--- src/rtl/k423_if_bpu_upd_ctrl.sv ---
// k423_if_bpu_upd_ctrl
// Buffers branch resolutions from execute and forwards them to the branch
// predictor as updates, counts mispredicted updates, and runs a full-table
// invalidation sweep (BHT/BTB entry clears plus a RAS pointer reset) on a
// flush request.
//
// Ports
//   clk_i, rst_i         clock, asynchronous active-high reset
//   res_*                resolution input (valid/ready handshake)
//   upd_*                update output to the BPU (valid/ready handshake)
//   flush_req_i          single-cycle request to invalidate predictor state
//   flush_busy_o         sweep in progress
//   clr_vld_o/clr_idx_o  per-entry clear strobe and index
//   ras_clr_o            one-cycle RAS pointer reset
//   mis_cnt_o            saturating count of delivered mispredicted updates
//
// Optional feature: define K423_BPU_UPD_BYPASS_EN to forward a resolution
// straight to the update port when the FIFO is empty in IDLE.

`ifndef BR_TYPE_W
`define BR_TYPE_W 3
`endif
`ifndef CORE_DATA_W
`define CORE_DATA_W 32
`endif

module k423_if_bpu_upd_ctrl #(
    parameter int UPD_DEPTH = 4,
    parameter int TBL_IDX_W = 6
) (
    input  logic                    clk_i,
    input  logic                    rst_i,
    input  logic                    res_vld_i,
    output logic                    res_rdy_o,
    input  logic                    res_tkn_i,
    input  logic                    res_mis_i,
    input  logic [`BR_TYPE_W-1:0]   res_type_i,
    input  logic [`CORE_DATA_W-1:0] res_src_pc_i,
    input  logic [`CORE_DATA_W-1:0] res_tgt_pc_i,
    input  logic [1:0]              res_sat_cnt_i,
    input  logic                    flush_req_i,
    output logic                    flush_busy_o,
    output logic                    upd_vld_o,
    output logic                    upd_tkn_o,
    output logic                    upd_mis_o,
    output logic [`BR_TYPE_W-1:0]   upd_type_o,
    output logic [`CORE_DATA_W-1:0] upd_src_pc_o,
    output logic [`CORE_DATA_W-1:0] upd_tgt_pc_o,
    output logic [1:0]              upd_sat_cnt_o,
    input  logic                    upd_rdy_i,
    output logic                    clr_vld_o,
    output logic [TBL_IDX_W-1:0]    clr_idx_o,
    output logic                    ras_clr_o,
    output logic [31:0]             mis_cnt_o
);

    localparam int AW    = $clog2(UPD_DEPTH);
    localparam int PTR_W = AW + 1;

    typedef enum logic [1:0] {IDLE, SWEEP, DONE} state_t;

    typedef struct packed {
        logic                    tkn;
        logic                    mis;
        logic [`BR_TYPE_W-1:0]   typ;
        logic [`CORE_DATA_W-1:0] src;
        logic [`CORE_DATA_W-1:0] tgt;
        logic [1:0]              sat;
    } upd_ent_t;

    function automatic logic [31:0] sat_inc(input logic [31:0] v);
        return (v == 32'hFFFF_FFFF) ? v : v + 32'd1;
    endfunction

    state_t               state, state_nxt;
    logic [PTR_W-1:0]     wr_ptr, rd_ptr;
    logic [TBL_IDX_W-1:0] sweep_idx;
    logic [31:0]          mis_cnt_q;
    upd_ent_t             mem [UPD_DEPTH];
    upd_ent_t             res_ent, head_ent, out_ent;
    logic                 fifo_empty, fifo_full;
    logic                 use_byp, push, pop, xfer, flush_go;

    assign res_ent = '{tkn: res_tkn_i, mis: res_mis_i, typ: res_type_i,
                       src: res_src_pc_i, tgt: res_tgt_pc_i, sat: res_sat_cnt_i};

    // Wrap bits differ with equal addresses -> full; fully equal -> empty.
    assign fifo_empty = (wr_ptr == rd_ptr);
    assign fifo_full  = (wr_ptr[AW] != rd_ptr[AW]) &&
                        (wr_ptr[AW-1:0] == rd_ptr[AW-1:0]);
    assign head_ent   = mem[rd_ptr[AW-1:0]];

    // Control state register
    always_ff @(posedge clk_i or posedge rst_i) begin
        if (rst_i) begin
            state <= IDLE;
        end else begin
            state <= state_nxt;
        end
    end

    always_comb begin
        state_nxt    = state;
        upd_vld_o    = 1'b0;
        res_rdy_o    = 1'b0;
        clr_vld_o    = 1'b0;
        ras_clr_o    = 1'b0;
        flush_busy_o = 1'b0;
        use_byp      = 1'b0;
        case (state)
            IDLE: begin
                upd_vld_o = !fifo_empty;
`ifdef K423_BPU_UPD_BYPASS_EN
                if (fifo_empty && res_vld_i && !flush_req_i && !rst_i) begin
                    upd_vld_o = 1'b1;
                    use_byp   = 1'b1;
                end
`endif
                // A pop in the same cycle frees the slot a full FIFO needs.
                res_rdy_o = !rst_i && !flush_req_i &&
                            (!fifo_full || (upd_vld_o && upd_rdy_i));
                if (flush_req_i) begin
                    state_nxt = SWEEP;
                end
            end
            SWEEP: begin
                clr_vld_o    = 1'b1;
                ras_clr_o    = (sweep_idx == '0);
                flush_busy_o = 1'b1;
                if (sweep_idx == '1) begin
                    state_nxt = DONE;
                end
            end
            DONE: begin
                flush_busy_o = 1'b1;
                state_nxt    = IDLE;
            end
            default: state_nxt = IDLE;
        endcase
    end

    assign xfer     = upd_vld_o && upd_rdy_i;
    assign pop      = xfer && !use_byp;
    // A bypassed resolution is only buffered if the BPU did not take it.
    assign push     = res_vld_i && res_rdy_o && !(use_byp && upd_rdy_i);
    assign flush_go = (state == IDLE) && flush_req_i;

    assign out_ent       = use_byp ? res_ent : head_ent;
    assign upd_tkn_o     = upd_vld_o & out_ent.tkn;
    assign upd_mis_o     = upd_vld_o & out_ent.mis;
    assign upd_type_o    = upd_vld_o ? out_ent.typ : '0;
    assign upd_src_pc_o  = upd_vld_o ? out_ent.src : '0;
    assign upd_tgt_pc_o  = upd_vld_o ? out_ent.tgt : '0;
    assign upd_sat_cnt_o = upd_vld_o ? out_ent.sat : '0;

    // FIFO storage, data only
    always_ff @(posedge clk_i) begin
        if (push) begin
            mem[wr_ptr[AW-1:0]] <= res_ent;
        end
    end

    // FIFO pointers; a flush drops every buffered resolution as stale
    always_ff @(posedge clk_i or posedge rst_i) begin
        if (rst_i) begin
            wr_ptr <= '0;
            rd_ptr <= '0;
        end else if (flush_go) begin
            wr_ptr <= '0;
            rd_ptr <= '0;
        end else begin
            if (push) wr_ptr <= wr_ptr + 1'b1;
            if (pop)  rd_ptr <= rd_ptr + 1'b1;
        end
    end

    // Sweep index wraps back to zero as the last entry is cleared
    always_ff @(posedge clk_i or posedge rst_i) begin
        if (rst_i) begin
            sweep_idx <= '0;
        end else if (state == SWEEP) begin
            sweep_idx <= sweep_idx + 1'b1;
        end
    end

    // Mispredict counter survives flushes; only reset clears it
    always_ff @(posedge clk_i or posedge rst_i) begin
        if (rst_i) begin
            mis_cnt_q <= '0;
        end else if (xfer && upd_mis_o) begin
            mis_cnt_q <= sat_inc(mis_cnt_q);
        end
    end

    assign clr_idx_o = sweep_idx;
    assign mis_cnt_o = mis_cnt_q;

endmodule

--- config.mk ---
export PLATFORM = asap7
export DESIGN_NAME = k423_if_bpu_upd_ctrl
export DESIGN_NICKNAME = d
export VERILOG_FILES = /design/src/rtl/k423_if_bpu_upd_ctrl.sv
export SDC_FILE = /design/constraint.sdc
export NUM_CORES = 1
export LEC_CHECK = 0
export BUFFER_PORTS_ARGS = -buffer_cell BUFx3_ASAP7_75t_R
export CAP_MARGIN = 20
export CORE_MARGIN = 1
export CORE_UTILIZATION = 60
export CORNER = BC
export CTS_BUF_LIST = BUFx16f_ASAP7_75t_R
export DETAILED_ROUTE_END_ITERATION = 8
export MAX_ROUTING_LAYER = M5
export PLACE_DENSITY = 0.83
export SLEW_MARGIN = 40
export SYNTH_ARGS = -nofsm -noshare
export SYNTH_HDL_FRONTEND = slang
export SYNTH_SLANG_ARGS = --single-unit
--- constraint.sdc ---
# times in ps, capacitances in fF
create_clock -name clk_i -period 770 [get_ports clk_i]
set_clock_uncertainty 20 [all_clocks]
set_input_delay 154 -clock clk_i [delete_from_list [all_inputs] [get_ports clk_i]]
set_output_delay 154 -clock clk_i [all_outputs]
set_load 2 [all_outputs]
### Word-level counts from Yosys, hierarchy flattened

Memories as Yosys holds them, arrays and structs flattened.
Cells that the tools add are included.

| storage, ports and cells | value |
|---|---|
| bits of input ports | 76 |
| bits in registers | 46 |
| bits in writable memories | 284 |
| word-level logic and storage cells | 60 |
| memories | 1 |

Memories:

| memory | depth | width | read ports | clocked after memory_dff | wr ports | RTL line | source |
|---|---|---|---|---|---|---|---|
| mem | 4 | 71 | 1 | 0 | 1 | 79 | `upd_ent_t mem [UPD_DEPTH];` |

| cells by class | value |
|---|---|
| equality and inequality tests | 9 |
| bitwise gates (word level) | 3 |
| reductions and logical operators | 20 |
| add/subtract/negate cells | 4 |
| multiplexer cells | 18 |

Operators with widths:

| kind | number |
|---|---|
| $mux 32 | 2 |
| $add 32x1->32 const B | 1 |
| $eq 32x32->1 const B | 1 |
| $mux 3 | 5 |
| $logic_and 1x1->1 | 8 |
| $mux 1 | 7 |
| $add 3x1->3 const B | 2 |
| $add 6x1->6 const B | 1 |
| $eq 6x6->1 const B | 1 |
| $logic_not 6->1 | 1 |
| $mux 2 | 3 |
| $logic_not 1->1 | 4 |
| $ne 2x2->1 const B | 2 |
| $pmux 2 s2 | 1 |
| $reduce_and 2->1 | 2 |
| $reduce_bool 2->1 | 2 |
| $eq 3x3->1 | 1 |
| $and 1x1->1 | 2 |
| $eq 2x1->1 const B | 1 |
| $eq 2x2->1 | 1 |
| $eq 2x2->1 const B | 1 |
| $logic_not 2->1 | 1 |
| $reduce_or 2->1 | 1 |
| $logic_or 1x1->1 | 1 |
| other kinds (2) | 2 |

### Logic depth before layout (Yosys ltp)

Gate-level depths: netlist of run 1.

| depth | value |
|---|---|
| depth in word-level cells | 9 |
| mapped depth | 10 |
| mapped depth without buffers | 8 |

### Least setup slack after synthesis of run 1

No wires, ideal clock.

| path | value |
|---|---|
| path kind | in2out |
| start | input rst_i |
| end | output res_rdy_o |
| stages on the path | 3 |
| arrival | 308.4 ps |
| required time | 596.0 ps |
| path slack | 287.6 ps |
| cell sequence | INVx1 -> AND3x1 -> AND2x2 |

| on the way | value |
|---|---|
| longest elaborated chain between the ends | 4 |

RTL lines:

| element | RTL line | source |
|---|---|---|
| from (decl) | 32 | `input logic rst_i,` |
| $logic_not 1->1 (no source line) | - |  |
| $logic_and 1x1->1 (2 in a row) | 120 | `res_rdy_o = !rst_i && !flush_req_i &&` |
| $mux 1 | 110 | `case (state)` |
| to (decl) | 34 | `output logic res_rdy_o,` |

Every way passes these cells.

### Final worst setup path of run 1

| path | value |
|---|---|
| start | register rd_ptr[1] |
| end | output upd_src_pc_o[30] |

| on the way | value |
|---|---|
| longest elaborated chain between the ends | 4 |
| elaborated cells on any way between the ends | 5 |
| classes of those cells | eq/ne (1); mux (2); reduce/logical (1); memory (1) |

RTL lines:

| element | RTL line | source |
|---|---|---|
| from (decl) | 76 | `logic [PTR_W-1:0] wr_ptr, rd_ptr;` |
| from (signal assigned) | 173 | `if (pop) rd_ptr <= rd_ptr + 1'b1;` |
| $eq 3x3->1 | 88 | `assign fifo_empty = (wr_ptr == rd_ptr);` |
| $logic_not 1->1 | 112 | `upd_vld_o = !fifo_empty;` |
| $mux 1 | 110 |  |
| $mux 32 (*) | 152 | `assign upd_src_pc_o = upd_vld_o ? out_ent.src : '0;` |
| to (decl) | 47 | `` output logic [`CORE_DATA_W-1:0] upd_src_pc_o, `` |

Every way passes the cells marked *; elsewhere a longest branch is shown, timed or not.

==> flow_metrics.env, run 1 <==
export IMPL_clkTransAtPathRegs_ps=15
export IMPL_hold_worst_slack_ps=20.56
export IMPL_grt_max_degree=131
export IMPL_wl_m4_um=356
export IMPL_cp_max_fo=66
export IMPL_timing_slew_headroom_pct=27.68
export IMPL_post_cts_resized_instances=0
export IMPL_most_frequent_cell_after_synthesis="NOR2x1"
export IMPL_highest_ir_drop_seen_on_vdd_mv=3.570
export IMPL_family_of_cells_with_the_greatest_summed_delay_on_the_critical_path="buffers and inverters"
export IMPL_synth_seq_area_share_pct=45.51
export IMPL_ys_seq_elements=330
export IMPL_timing_final_max_slew_violations=0
export IMPL_detailedPlacementHpwl_um=2735
export IMPL_critical_path_top_cell_by_count="BUFx6f"
export IMPL_crit_end_element="primary output"
export IMPL_route_m3_wl_um=1921
export IMPL_synth_warnings=1
export IMPL_postSynthCellCount=1704
export IMPL_grt_usage_pct=13.72
export IMPL_cts_setup_buffers=0
export IMPL_fp_dieArea_um2=447.7
export IMPL_die_width_um=21.16
export IMPL_worst_path_largest_cell_delay_ps=67
export IMPL_initial_core_util_pct=60.97
export IMPL_yosys_area_top_type_share_pct=37.60
export IMPL_critPathKind="register to primary output"
export IMPL_drt_pass1_iterations=4
export IMPL_ios=190
export IMPL_regToRegEndpoint="mis_cnt_o[16]$_DFFE_PP0P_"
export IMPL_globalRoute_totalOverflow=0
export IMPL_clock_tree_from_tritoncts="done"
export IMPL_min_delay_path_class="register to register"
export IMPL_drt_initial_drc_count=424
export IMPL_synth_area_um2=220.3
export IMPL_route_vias_total=14350
export IMPL_drt_total_wl_um=4012
export IMPL_number_of_h_tree_levels=1
export IMPL_grt_pass1_vias=13190
export IMPL_worstHoldStart="mis_cnt_o[31]$_DFFE_PP0P_"
export IMPL_ys_async_sr_fraction_pct=13.94
export IMPL_pleak_nw=156.3
export IMPL_critical_path_reg2reg_startpoint="rd_ptr[1]$_DFFE_PP0P_"
export IMPL_vias_per_cell=7.133
export IMPL_rsz0062_at_grt="false"
export IMPL_synth_area_per_cell_um2=0.1293
export IMPL_area_delta_synth_final_pct=11.40
export IMPL_clkLatencyLatePin_ps=56
export IMPL_n_antenna_cell=0
export IMPL_worst_pin_slew_ps=231.4
export IMPL_post_synth_num_cell_types=30
export IMPL_cts_sink_count=330
export IMPL_cts_buffers_inserted=17
export IMPL_ff2ff_setup_slack_ps=332
export IMPL_route_antenna_remaining_nets=0
export IMPL_setup_viol=0
export IMPL_synth_commonest_cells="NOR2x1 (292), AO21x1 (287), DFFHQNx1 (284)"
export IMPL_critical_path_slowest_cell="DFFASRHQNx1"
export IMPL_max_freq_mhz=1733
export IMPL_worstPathRequired_ps=596
export IMPL_hold_viol_final=0
export IMPL_fillerInstances=1835
export IMPL_synth_largest_area_cell="DFFHQNx1"
export IMPL_critPathLaunchType="register"
export IMPL_worstPathBufferInverterCount=6
export IMPL_worst_hold_path_endpoint="mis_cnt_o[31]$_DFFE_PP0P_"
export IMPL_top_area_cells_in_the_synthesized_netlist="DFFHQNx1 (38%), NOR2x1 (12%), AO21x1 (11%)"
export IMPL_post_cts_hold_buffer_count=0
export IMPL_ys_flop_type="DFFHQNx1"
export IMPL_hold_path_cell_count=1
export IMPL_ctsRootBufferMaster="BUFx16f"
export IMPL_final_nets=1937
export IMPL_timing_final_crit_share_pct=74.96
export IMPL_placement_rows=70
export IMPL_final_layout_size_suffix_gt1_share_pct=27.42
export IMPL_power_density_mw_per_mm2=11550
export IMPL_avgRoutedWirePerCell_um=1.995
export IMPL_floorplan_die_height_um=21.16
export IMPL_portBuffers=189
export IMPL_status="finished, final reports clean"
export IMPL_timing_critical_path_cells="BUFx6f -> BUFx6f -> BUFx6f -> BUFx16f -> BUFx16f -> NAND2x1 -> OA211x2 -> OA21x2 -> BUFx3"
export IMPL_m2Wirelength_um=1597
export IMPL_drt_drc_violations_left=0
export IMPL_design_core_area_um2=361.3
export IMPL_gp_congestion=0.5935
export IMPL_r2r_cells=11
export IMPL_setup_total_negative_slack_ps=0
export IMPL_cap_violations=0
export IMPL_time_the_worst_path_needs_with_i_o_delays_and_setup_ps=577.2
export IMPL_arrival_ps=403
export IMPL_cts_max_path_buffers=3
export IMPL_global_route_wire_length_before_repair_um=6421
[worst max path at each step]
stage,cells after the start,from,to
3_5_place_dp,9,rst_i,mem[0][42]$_DFFE_PP_
5_1_grt,9,rd_ptr[1]$_DFFE_PP0P_,upd_src_pc_o[27]
4_1_cts,10,rd_ptr[1]$_DFFE_PP0P_,upd_mis_o
2_1_floorplan,3,rst_i,res_rdy_o
6_report,9,rd_ptr[1]$_DFFE_PP0P_,upd_src_pc_o[30]
3_3_place_gp,6,rd_ptr[1]$_DFFE_PP0P_,upd_tgt_pc_o[3]
[logic make-up after synthesis]
logic type,share of synthesized area [%]
AO/OA/AOI/OAI,23.00
XOR/XNOR,2.780
buffers and inverters,8.042
flip-flops,45.51
other,0.01986
AND/OR/NAND/NOR,20.64
[report_power, final]
| part | internal, mW | switching, mW |
|---|---|---|
| sequential | 1.02 | 0.188 |
| combinational | 0.691 | 0.506 |
| clock | 0.207 | 0.218 |
[placed cells by master, fill, tap and decap left out, types with 4 or more instances in the layout]
cell type / count
NOR2x1: 292
BUFx3: 196
INVx1: 192
OR5x1: 10
AND3x4: 4
OAI21x1: 7
OA211x2: 141
XOR2x2: 5
NAND2x1: 146
AND2x2: 13
OR4x1: 19
DFFHQNx1: 284
AO21x1: 287
DFFASRHQNx1: 46
TIEHIx1: 46
XNOR2x2: 31
BUFx16f: 29
BUFx6f: 7
OR3x1: 18
INVx2: 5
OA21x2: 74
[state kept, by name, indices dropped and copies added, names as in the netlist]
name / cells
clr_idx_o: 6
mis_cnt_o: 32
state: 2
wr_ptr: 3
mem: 284
rd_ptr: 3
[routing by layer]
| layer | part of all wire [%] | GRT usage, % | up-vias |
|---|---|---|---|
| M1 | - | - | 5832 |
| M2 | 40 | 25.86 | 7615 |
| M4 | 8.9 | 1.945 | 140 |
| M3 | 48 | 21.16 | 758 |
| M7 | 0 | - | - |
| M6 | 0 | - | 0 |
| M5 | 3.4 | 2.428 | 0 |
[per-stage QoR]
| stage | utilization, % | std cells | worst slack, ps | area, um2 | power, mW |
|---|---|---|---|---|---|
| 3_5_place_dp | 66.05 | 1980 | 277.3 | 238.6 | 2.424 |
| 6_report | 67.92 | 2011 | 192.8 | 245.4 | 2.834 |
| 5_1_grt | 67.92 | 2011 | 201.5 | 245.4 | 2.916 |
| 3_3_place_gp | 65.08 | 1968 | 248.4 | 235.1 | 2.405 |
| 4_1_cts | 67.74 | 2009 | 241.9 | 244.7 | 2.836 |
| 2_1_floorplan | - | 1749 | 287.6 | 222.2 | 2.201 |
[cell type report]
class / instances / area (um2) / area share [%]
multi-input combinational: 1064 / 102.7 / 41.87
sequential: 330 / 100.3 / 40.86
timing repair buffer: 215 / 22.02 / 8.972
inverter: 187 / 8.194 / 3.339
clock buffer: 17 / 5.453 / 2.222
tap: 140 / 4.082 / 1.664
tie: 46 / 2.012 / 0.8200
clock inverter: 12 / 0.6415 / 0.2614
(Power assumes the default switching activity.)
==> run 2: changes to the inputs <==
--- a/config.mk
+++ b/config.mk
@@ -8,12 +8,12 @@
 export BUFFER_PORTS_ARGS = -buffer_cell BUFx3_ASAP7_75t_R
 export CAP_MARGIN = 20
 export CORE_MARGIN = 1
-export CORE_UTILIZATION = 60
+export CORE_UTILIZATION = 59
 export CORNER = BC
 export CTS_BUF_LIST = BUFx16f_ASAP7_75t_R
 export DETAILED_ROUTE_END_ITERATION = 8
 export MAX_ROUTING_LAYER = M5
-export PLACE_DENSITY = 0.83
+export PLACE_DENSITY = 0.82
 export SLEW_MARGIN = 40
 export SYNTH_ARGS = -nofsm -noshare
 export SYNTH_HDL_FRONTEND = slang
==> constraint.sdc (replaced) <==
# times in ps, capacitances in fF
create_clock -name clk_i -period 560 [get_ports clk_i]
set_clock_uncertainty 20 [all_clocks]
set_input_delay 112 -clock clk_i [delete_from_list [all_inputs] [get_ports clk_i]]
set_output_delay 112 -clock clk_i [all_outputs]
set_load 2 [all_outputs]
==> run 2 against run 1 <==
Compared with the run above:
- clock power increased by 48%
- die area up 1.5%
- critical path type unchanged
- routed wire length is 0.30% higher
- total power is 39% higher
- critical endpoint unchanged
- final area barely moved
- final cell count rose by 0.20%
- worst setup slack got worse by 80 ps
- register-to-register slack got worse by 110 ps
- sequential power rose by 38%
- combinational power up 38%
- first-iteration DRC count decreased by 4.5%
==> flow_metrics.env, run 2 (synthesis gave the netlist of run 1 again) <==
export IMPL_setup_viol=0
export IMPL_route_antenna_remaining_nets=0
export IMPL_avgRoutedWirePerCell_um=1.997
export IMPL_wl_m4_um=333
export IMPL_fin_cells=2015
export IMPL_detailedPlace_worstSlack_ps=175.6
export IMPL_finalPower_mw=3.944
export IMPL_area_delta_synth_final_pct=11.42
export IMPL_cts_buffers_inserted=18
export IMPL_clock_tree_from_tritoncts="done"
export IMPL_drt_drc_violations_left=0
export IMPL_design_core_area_um2=369.6
export IMPL_fp_dieArea_um2=454.6
export IMPL_max_freq_mhz=2238
export IMPL_power_density_mw_per_mm2=16070
export IMPL_status="finished, final reports clean"
export IMPL_timing_final_max_slew_violations=0
export IMPL_worstPathRequired_ps=428
export IMPL_timing_slew_headroom_pct=46.38
export IMPL_cp_max_fo=66
export IMPL_floorplan_die_height_um=21.32
export IMPL_n_antenna_cell=0
export IMPL_drt_initial_drc_count=405
export IMPL_arrival_ps=315
export IMPL_layout_setup_ws_ps=113.1
export IMPL_global_route_wire_length_before_repair_um=6482
export IMPL_number_of_h_tree_levels=1
export IMPL_cts_sink_count=330
export IMPL_ios=190
export IMPL_m2Wirelength_um=1653
export IMPL_post_layout_utilization_of_the_core_pct=66.41
export IMPL_initial_core_util_pct=59.60
export IMPL_final_nets=1937
export IMPL_most_common_library_cell_in_the_layout_ignoring_fill_and_taps="NOR2x1"
export IMPL_critPathKind="register to primary output"
export IMPL_post_cts_hold_buffer_count=0
export IMPL_hold_viol_final=0
export IMPL_critPathLaunchType="register"
export IMPL_clkLatencyLatePin_ps=57
export IMPL_layout_common_cells="NOR2x1 (292), AO21x1 (287), DFFHQNx1 (284)"
export IMPL_highest_ir_drop_seen_on_vdd_mv=5.173
export IMPL_placement_rows=71
export IMPL_clkTransAtPathRegs_ps=13
export IMPL_grt_max_degree=144
export IMPL_gp_congestion=0.5957
export IMPL_grt_pass1_vias=13150
export IMPL_post_cts_resized_instances=0
export IMPL_detailedPlacementHpwl_um=2653
export IMPL_cts_setup_buffers=0
export IMPL_route_vias_total=14530
export IMPL_cts_max_path_buffers=3
export IMPL_hold_worst_slack_ps=20.16
export IMPL_place_detailed_instances=1978
export IMPL_globalRoute_totalOverflow=0
export IMPL_pleak_nw=156.0
export IMPL_min_delay_path_class="register to register"
export IMPL_time_the_worst_path_needs_with_i_o_delays_and_setup_ps=446.9
export IMPL_rsz0062_at_grt="false"
export IMPL_final_layout_size_suffix_gt1_share_pct=27.66
export IMPL_drt_total_wl_um=4024
export IMPL_cap_violations=0
export IMPL_grt_usage_pct=13.63
export IMPL_vias_per_cell=7.212
export IMPL_setup_total_negative_slack_ps=0
export IMPL_ff2ff_setup_slack_ps=227
export IMPL_ctsRootBufferMaster="BUFx16f"
export IMPL_placed_inst_area_um2=237.0
export IMPL_timing_final_crit_share_pct=79.80
export IMPL_crit_end_element="primary output"
export IMPL_die_width_um=21.32
export IMPL_stdcell_area_um2=245.4
export IMPL_drt_pass1_iterations=4
export IMPL_portBuffers=189
export IMPL_route_m3_wl_um=1887
export IMPL_max_used_layer="M5"
export IMPL_worst_pin_slew_ps=171.6
export IMPL_largest_register_ffs=284
[run 2: cell types whose count changed in the layout (fill, tap and decap cells not counted), sizes merged]
| cell | previous run | this run |
|---|---|---|
| INV | 199 | 200 |
| BUF | 232 | 233 |
[run 2: per-layer routing]
| layer | vias up | track usage (%) |
|---|---|---|
| M1 | 5834 | - |
| M2 | 7796 | 26.11 |
| M3 | 761 | 20.47 |
| M4 | 142 | 2.004 |
| M5 | 0 | 2.637 |
| M6 | 0 | - |
| M7 | - | - |
[run 2: final cells by class]
class                   count  area (um2)
tie cells                  46       2.012
fillers                  1897       124.1
well taps                 142       4.141
flip-flops and latches    330       100.3
clock buffers              19       6.094
inverters                 187       8.209
multi-input cells        1064       102.7
repair buffers            214       21.23
clock inverters            13      0.7727
[run 2: worst paths after layout]
kind | from | end | cells past startpoint
setup / recovery | rd_ptr[1]$_DFFE_PP0P_ | upd_src_pc_o[30] | 7
hold / removal | mis_cnt_o[31]$_DFFE_PP0P_ | mis_cnt_o[31]$_DFFE_PP0P_ | 1
setup reg to reg | wr_ptr[0]$_DFFE_PP0P_ | mem[2][11]$_DFFE_PP_ | 8
hold reg to reg | mis_cnt_o[31]$_DFFE_PP0P_ | mis_cnt_o[31]$_DFFE_PP0P_ | 1
max in group asynchronous | rst_i | rd_ptr[1]$_DFFE_PP0P_ | 3
min in group asynchronous | rst_i | state[0]$_DFFE_PP0P_ | 3
[run 2: critical path, stage by stage (launching register included)]
cell and delay (ps):
DFFASRHQNx1 53, BUFx6f 24, BUFx16f 25, BUFx16f 31, NAND2x1 22, OA211x2 24
OA21x2 17, BUFx3 13
[run 2: power by group]
group	internal [mW]	leakage (nW)	switching, mW
clock network	0.318	6.64	0.312
logic	0.948	106	0.700
registers	1.41	43.4	0.257
==> run 3: changes to the inputs <==
--- a/config.mk
+++ b/config.mk
@@ -8,12 +8,12 @@
 export BUFFER_PORTS_ARGS = -buffer_cell BUFx3_ASAP7_75t_R
 export CAP_MARGIN = 20
 export CORE_MARGIN = 1
-export CORE_UTILIZATION = 59
+export CORE_UTILIZATION = 53
 export CORNER = BC
 export CTS_BUF_LIST = BUFx16f_ASAP7_75t_R
 export DETAILED_ROUTE_END_ITERATION = 8
 export MAX_ROUTING_LAYER = M5
-export PLACE_DENSITY = 0.82
+export PLACE_DENSITY = 0.78
 export SLEW_MARGIN = 40
 export SYNTH_ARGS = -nofsm -noshare
 export SYNTH_HDL_FRONTEND = slang
==> constraint.sdc (replaced) <==
# times in ps, capacitances in fF
create_clock -name clk_i -period 370 [get_ports clk_i]
set_clock_uncertainty 20 [all_clocks]
set_input_delay 74 -clock clk_i [delete_from_list [all_inputs] [get_ports clk_i]]
set_output_delay 74 -clock clk_i [all_outputs]
set_load 2 [all_outputs]
==> run 3 against run 2 <==
Compared with the run above:
- final area rose by 0.71%
- utilization shrank 6.5 points
- combinational power up 50%
- clock-buffer cell count is 1 higher
- clock power is 62% higher
- worst setup slack worse by 110 ps
- sequential share of layout area down 0.29 points
- total power is 52% higher
- flip-flop and latch count is the same
- global-route usage fell by 0.63 points
- via count fell by 0.18%
- critical path type unchanged
==> flow_metrics.env, run 3 (synthesis gave the netlist of run 1 again) <==
export IMPL_hold_viol_final=0
export IMPL_ff_latch_area_um2=100.3
export IMPL_timing_final_max_slew_violations=0
export IMPL_worstHoldStart="res_type_i[1]"
export IMPL_max_freq_mhz=2755
export IMPL_setup_viol=0
export IMPL_fp_dieArea_um2=501.1
export IMPL_status="finished, final reports clean"
export IMPL_drt_initial_drc_count=316
export IMPL_portBuffers=189
export IMPL_layout_common_cells="NOR2x1 (292), AO21x1 (287), DFFHQNx1 (284)"
export IMPL_m2Wirelength_um=1741
export IMPL_final_layout_size_suffix_gt1_share_pct=28.65
export IMPL_cts_max_path_buffers=3
export IMPL_cts_buffers_inserted=19
export IMPL_most_common_library_cell_in_the_layout_ignoring_fill_and_taps="NOR2x1"
export IMPL_setup_total_negative_slack_ps=0
export IMPL_global_route_wire_length_before_repair_um=6745
export IMPL_grt_pass1_vias=13510
export IMPL_wl_m4_um=356
export IMPL_gp_congestion=0.6108
export IMPL_floorplan_die_height_um=22.39
export IMPL_detailedPlacementHpwl_um=2839
export IMPL_rsz0062_at_grt="false"
export IMPL_fillerInstances=2113
export IMPL_critPathLaunchType="register"
export IMPL_largest_register_ffs=284
export IMPL_design_core_area_um2=412.3
export IMPL_avgRoutedWirePerCell_um=2.071
export IMPL_drt_drc_violations_left=0
export IMPL_timing_slew_headroom_pct=62.87
export IMPL_clkTransAtPathRegs_ps=19
export IMPL_max_used_layer="M5"
export IMPL_worstPathRequired_ps=276
export IMPL_stdcell_area_um2=247.2
export IMPL_area_delta_synth_final_pct=12.21
export IMPL_highest_ir_drop_seen_on_vdd_mv=8.919
export IMPL_power_density_mw_per_mm2=24320
export IMPL_globalRoute_totalOverflow=0
export IMPL_route_vias_total=14510
export IMPL_placement_rows=75
export IMPL_ctsRootBufferMaster="BUFx16f"
export IMPL_grt_max_degree=92
export IMPL_crit_end_element="primary output"
export IMPL_min_delay_path_class="input pin to register"
export IMPL_final_nets=1956
export IMPL_placed_inst_area_um2=238.7
export IMPL_timing_final_crit_share_pct=98.10
export IMPL_pleak_nw=156.3
export IMPL_initial_core_util_pct=53.43
export IMPL_vias_per_cell=7.104
export IMPL_ios=190
export IMPL_layout_setup_ws_ps=7.034
export IMPL_cp_max_fo=72
export IMPL_time_the_worst_path_needs_with_i_o_delays_and_setup_ps=363.0
export IMPL_drt_pass1_iterations=4
export IMPL_multi_input_comb_area_um2=102.8
export IMPL_worst_pin_slew_ps=118.8
export IMPL_route_m3_wl_um=2015
export IMPL_critPathKind="register to primary output"
export IMPL_arrival_ps=269
export IMPL_die_width_um=22.39
export IMPL_crit_startpoint="rd_ptr[1]$_DFFE_PP0P_"
export IMPL_route_antenna_remaining_nets=0
export IMPL_cts_sink_count=330
export IMPL_number_of_h_tree_levels=1
export IMPL_clkLatencyLatePin_ps=57
export IMPL_drt_total_wl_um=4230
export IMPL_critical_path_reg2reg_startpoint="rd_ptr[0]$_DFFE_PP0P_"
export IMPL_detailedPlace_worstSlack_ps=46.70
export IMPL_grt_usage_pct=13.00
export IMPL_n_antenna_cell=0
export IMPL_clock_tree_from_tritoncts="done"
export IMPL_cap_violations=0
## run 3: final cells by class
cell class                      instances  area share (%)
Tap cell                              150           1.770
Clock buffer                           20           2.595
Multi-Input combinational cell       1064           41.61
Inverter                              187           3.339
Timing Repair inverter                  1         0.02359
Tie cell                               46          0.8140
Sequential cell                       330           40.56
Timing Repair Buffer                  231           8.695
Clock inverter                         13          0.5958
## run 3: worst max-delay path: stages, from the launching register on
cell and delay (ps):
DFFASRHQNx1 47, BUFx6f 28, BUFx6f 38, NAND2x1 23, OA211x2 23, OA21x2 16, BUFx3 13
## run 3: metal layers
layer,GRT usage (%),vias up
M7,-,-
M6,-,0
M5,1.952,0
M4,2.226,130
M3,20.24,725
M2,24.22,7780
M1,-,5872
## run 3: timing repair
action / 4_1_cts / 5_1_grt
cloned: 1 / 0
setup buffers: 2 / 1
resized for setup: 3 / 4
endpoints found under the setup margin: 56 / 29
hold buffers: 0 / 0
## run 3: stage by stage
stage               util, %  hold WS (ps)  std cells  total power [mW]
global route          59.96         7.328       2042             6.198
finish                59.96         9.166       2042             6.011
detailed placement    57.90         22.18       2005             5.013
global placement      57.90         19.56       2005             4.995
CTS                   59.89         5.662       2041             6.021
floorplan                 -         17.76       1749             4.581
## run 3: worst paths after layout
kind,depth (start not counted),slack (ps),endpoint
min in group asynchronous,3,24,state[0]$_DFFE_PP0P_
hold / removal,2,9,mem[0][67]$_DFFE_PP_
hold reg to reg,1,22,mis_cnt_o[31]$_DFFE_PP0P_
max in group asynchronous,3,268,mis_cnt_o[14]$_DFFE_PP0P_
setup reg to reg,8,51,mis_cnt_o[16]$_DFFE_PP0P_
setup / recovery,6,7,upd_tgt_pc_o[5]
## run 3: power breakdown
| group | total, mW | internal (mW) | switching [mW] |
|---|---|---|---|
| clock network | 1.02 | 0.514 | 0.504 |
| registers | 2.52 | 2.13 | 0.388 |
| logic | 2.47 | 1.41 | 1.06 |
| total | 6.01 | 4.06 | 1.95 |
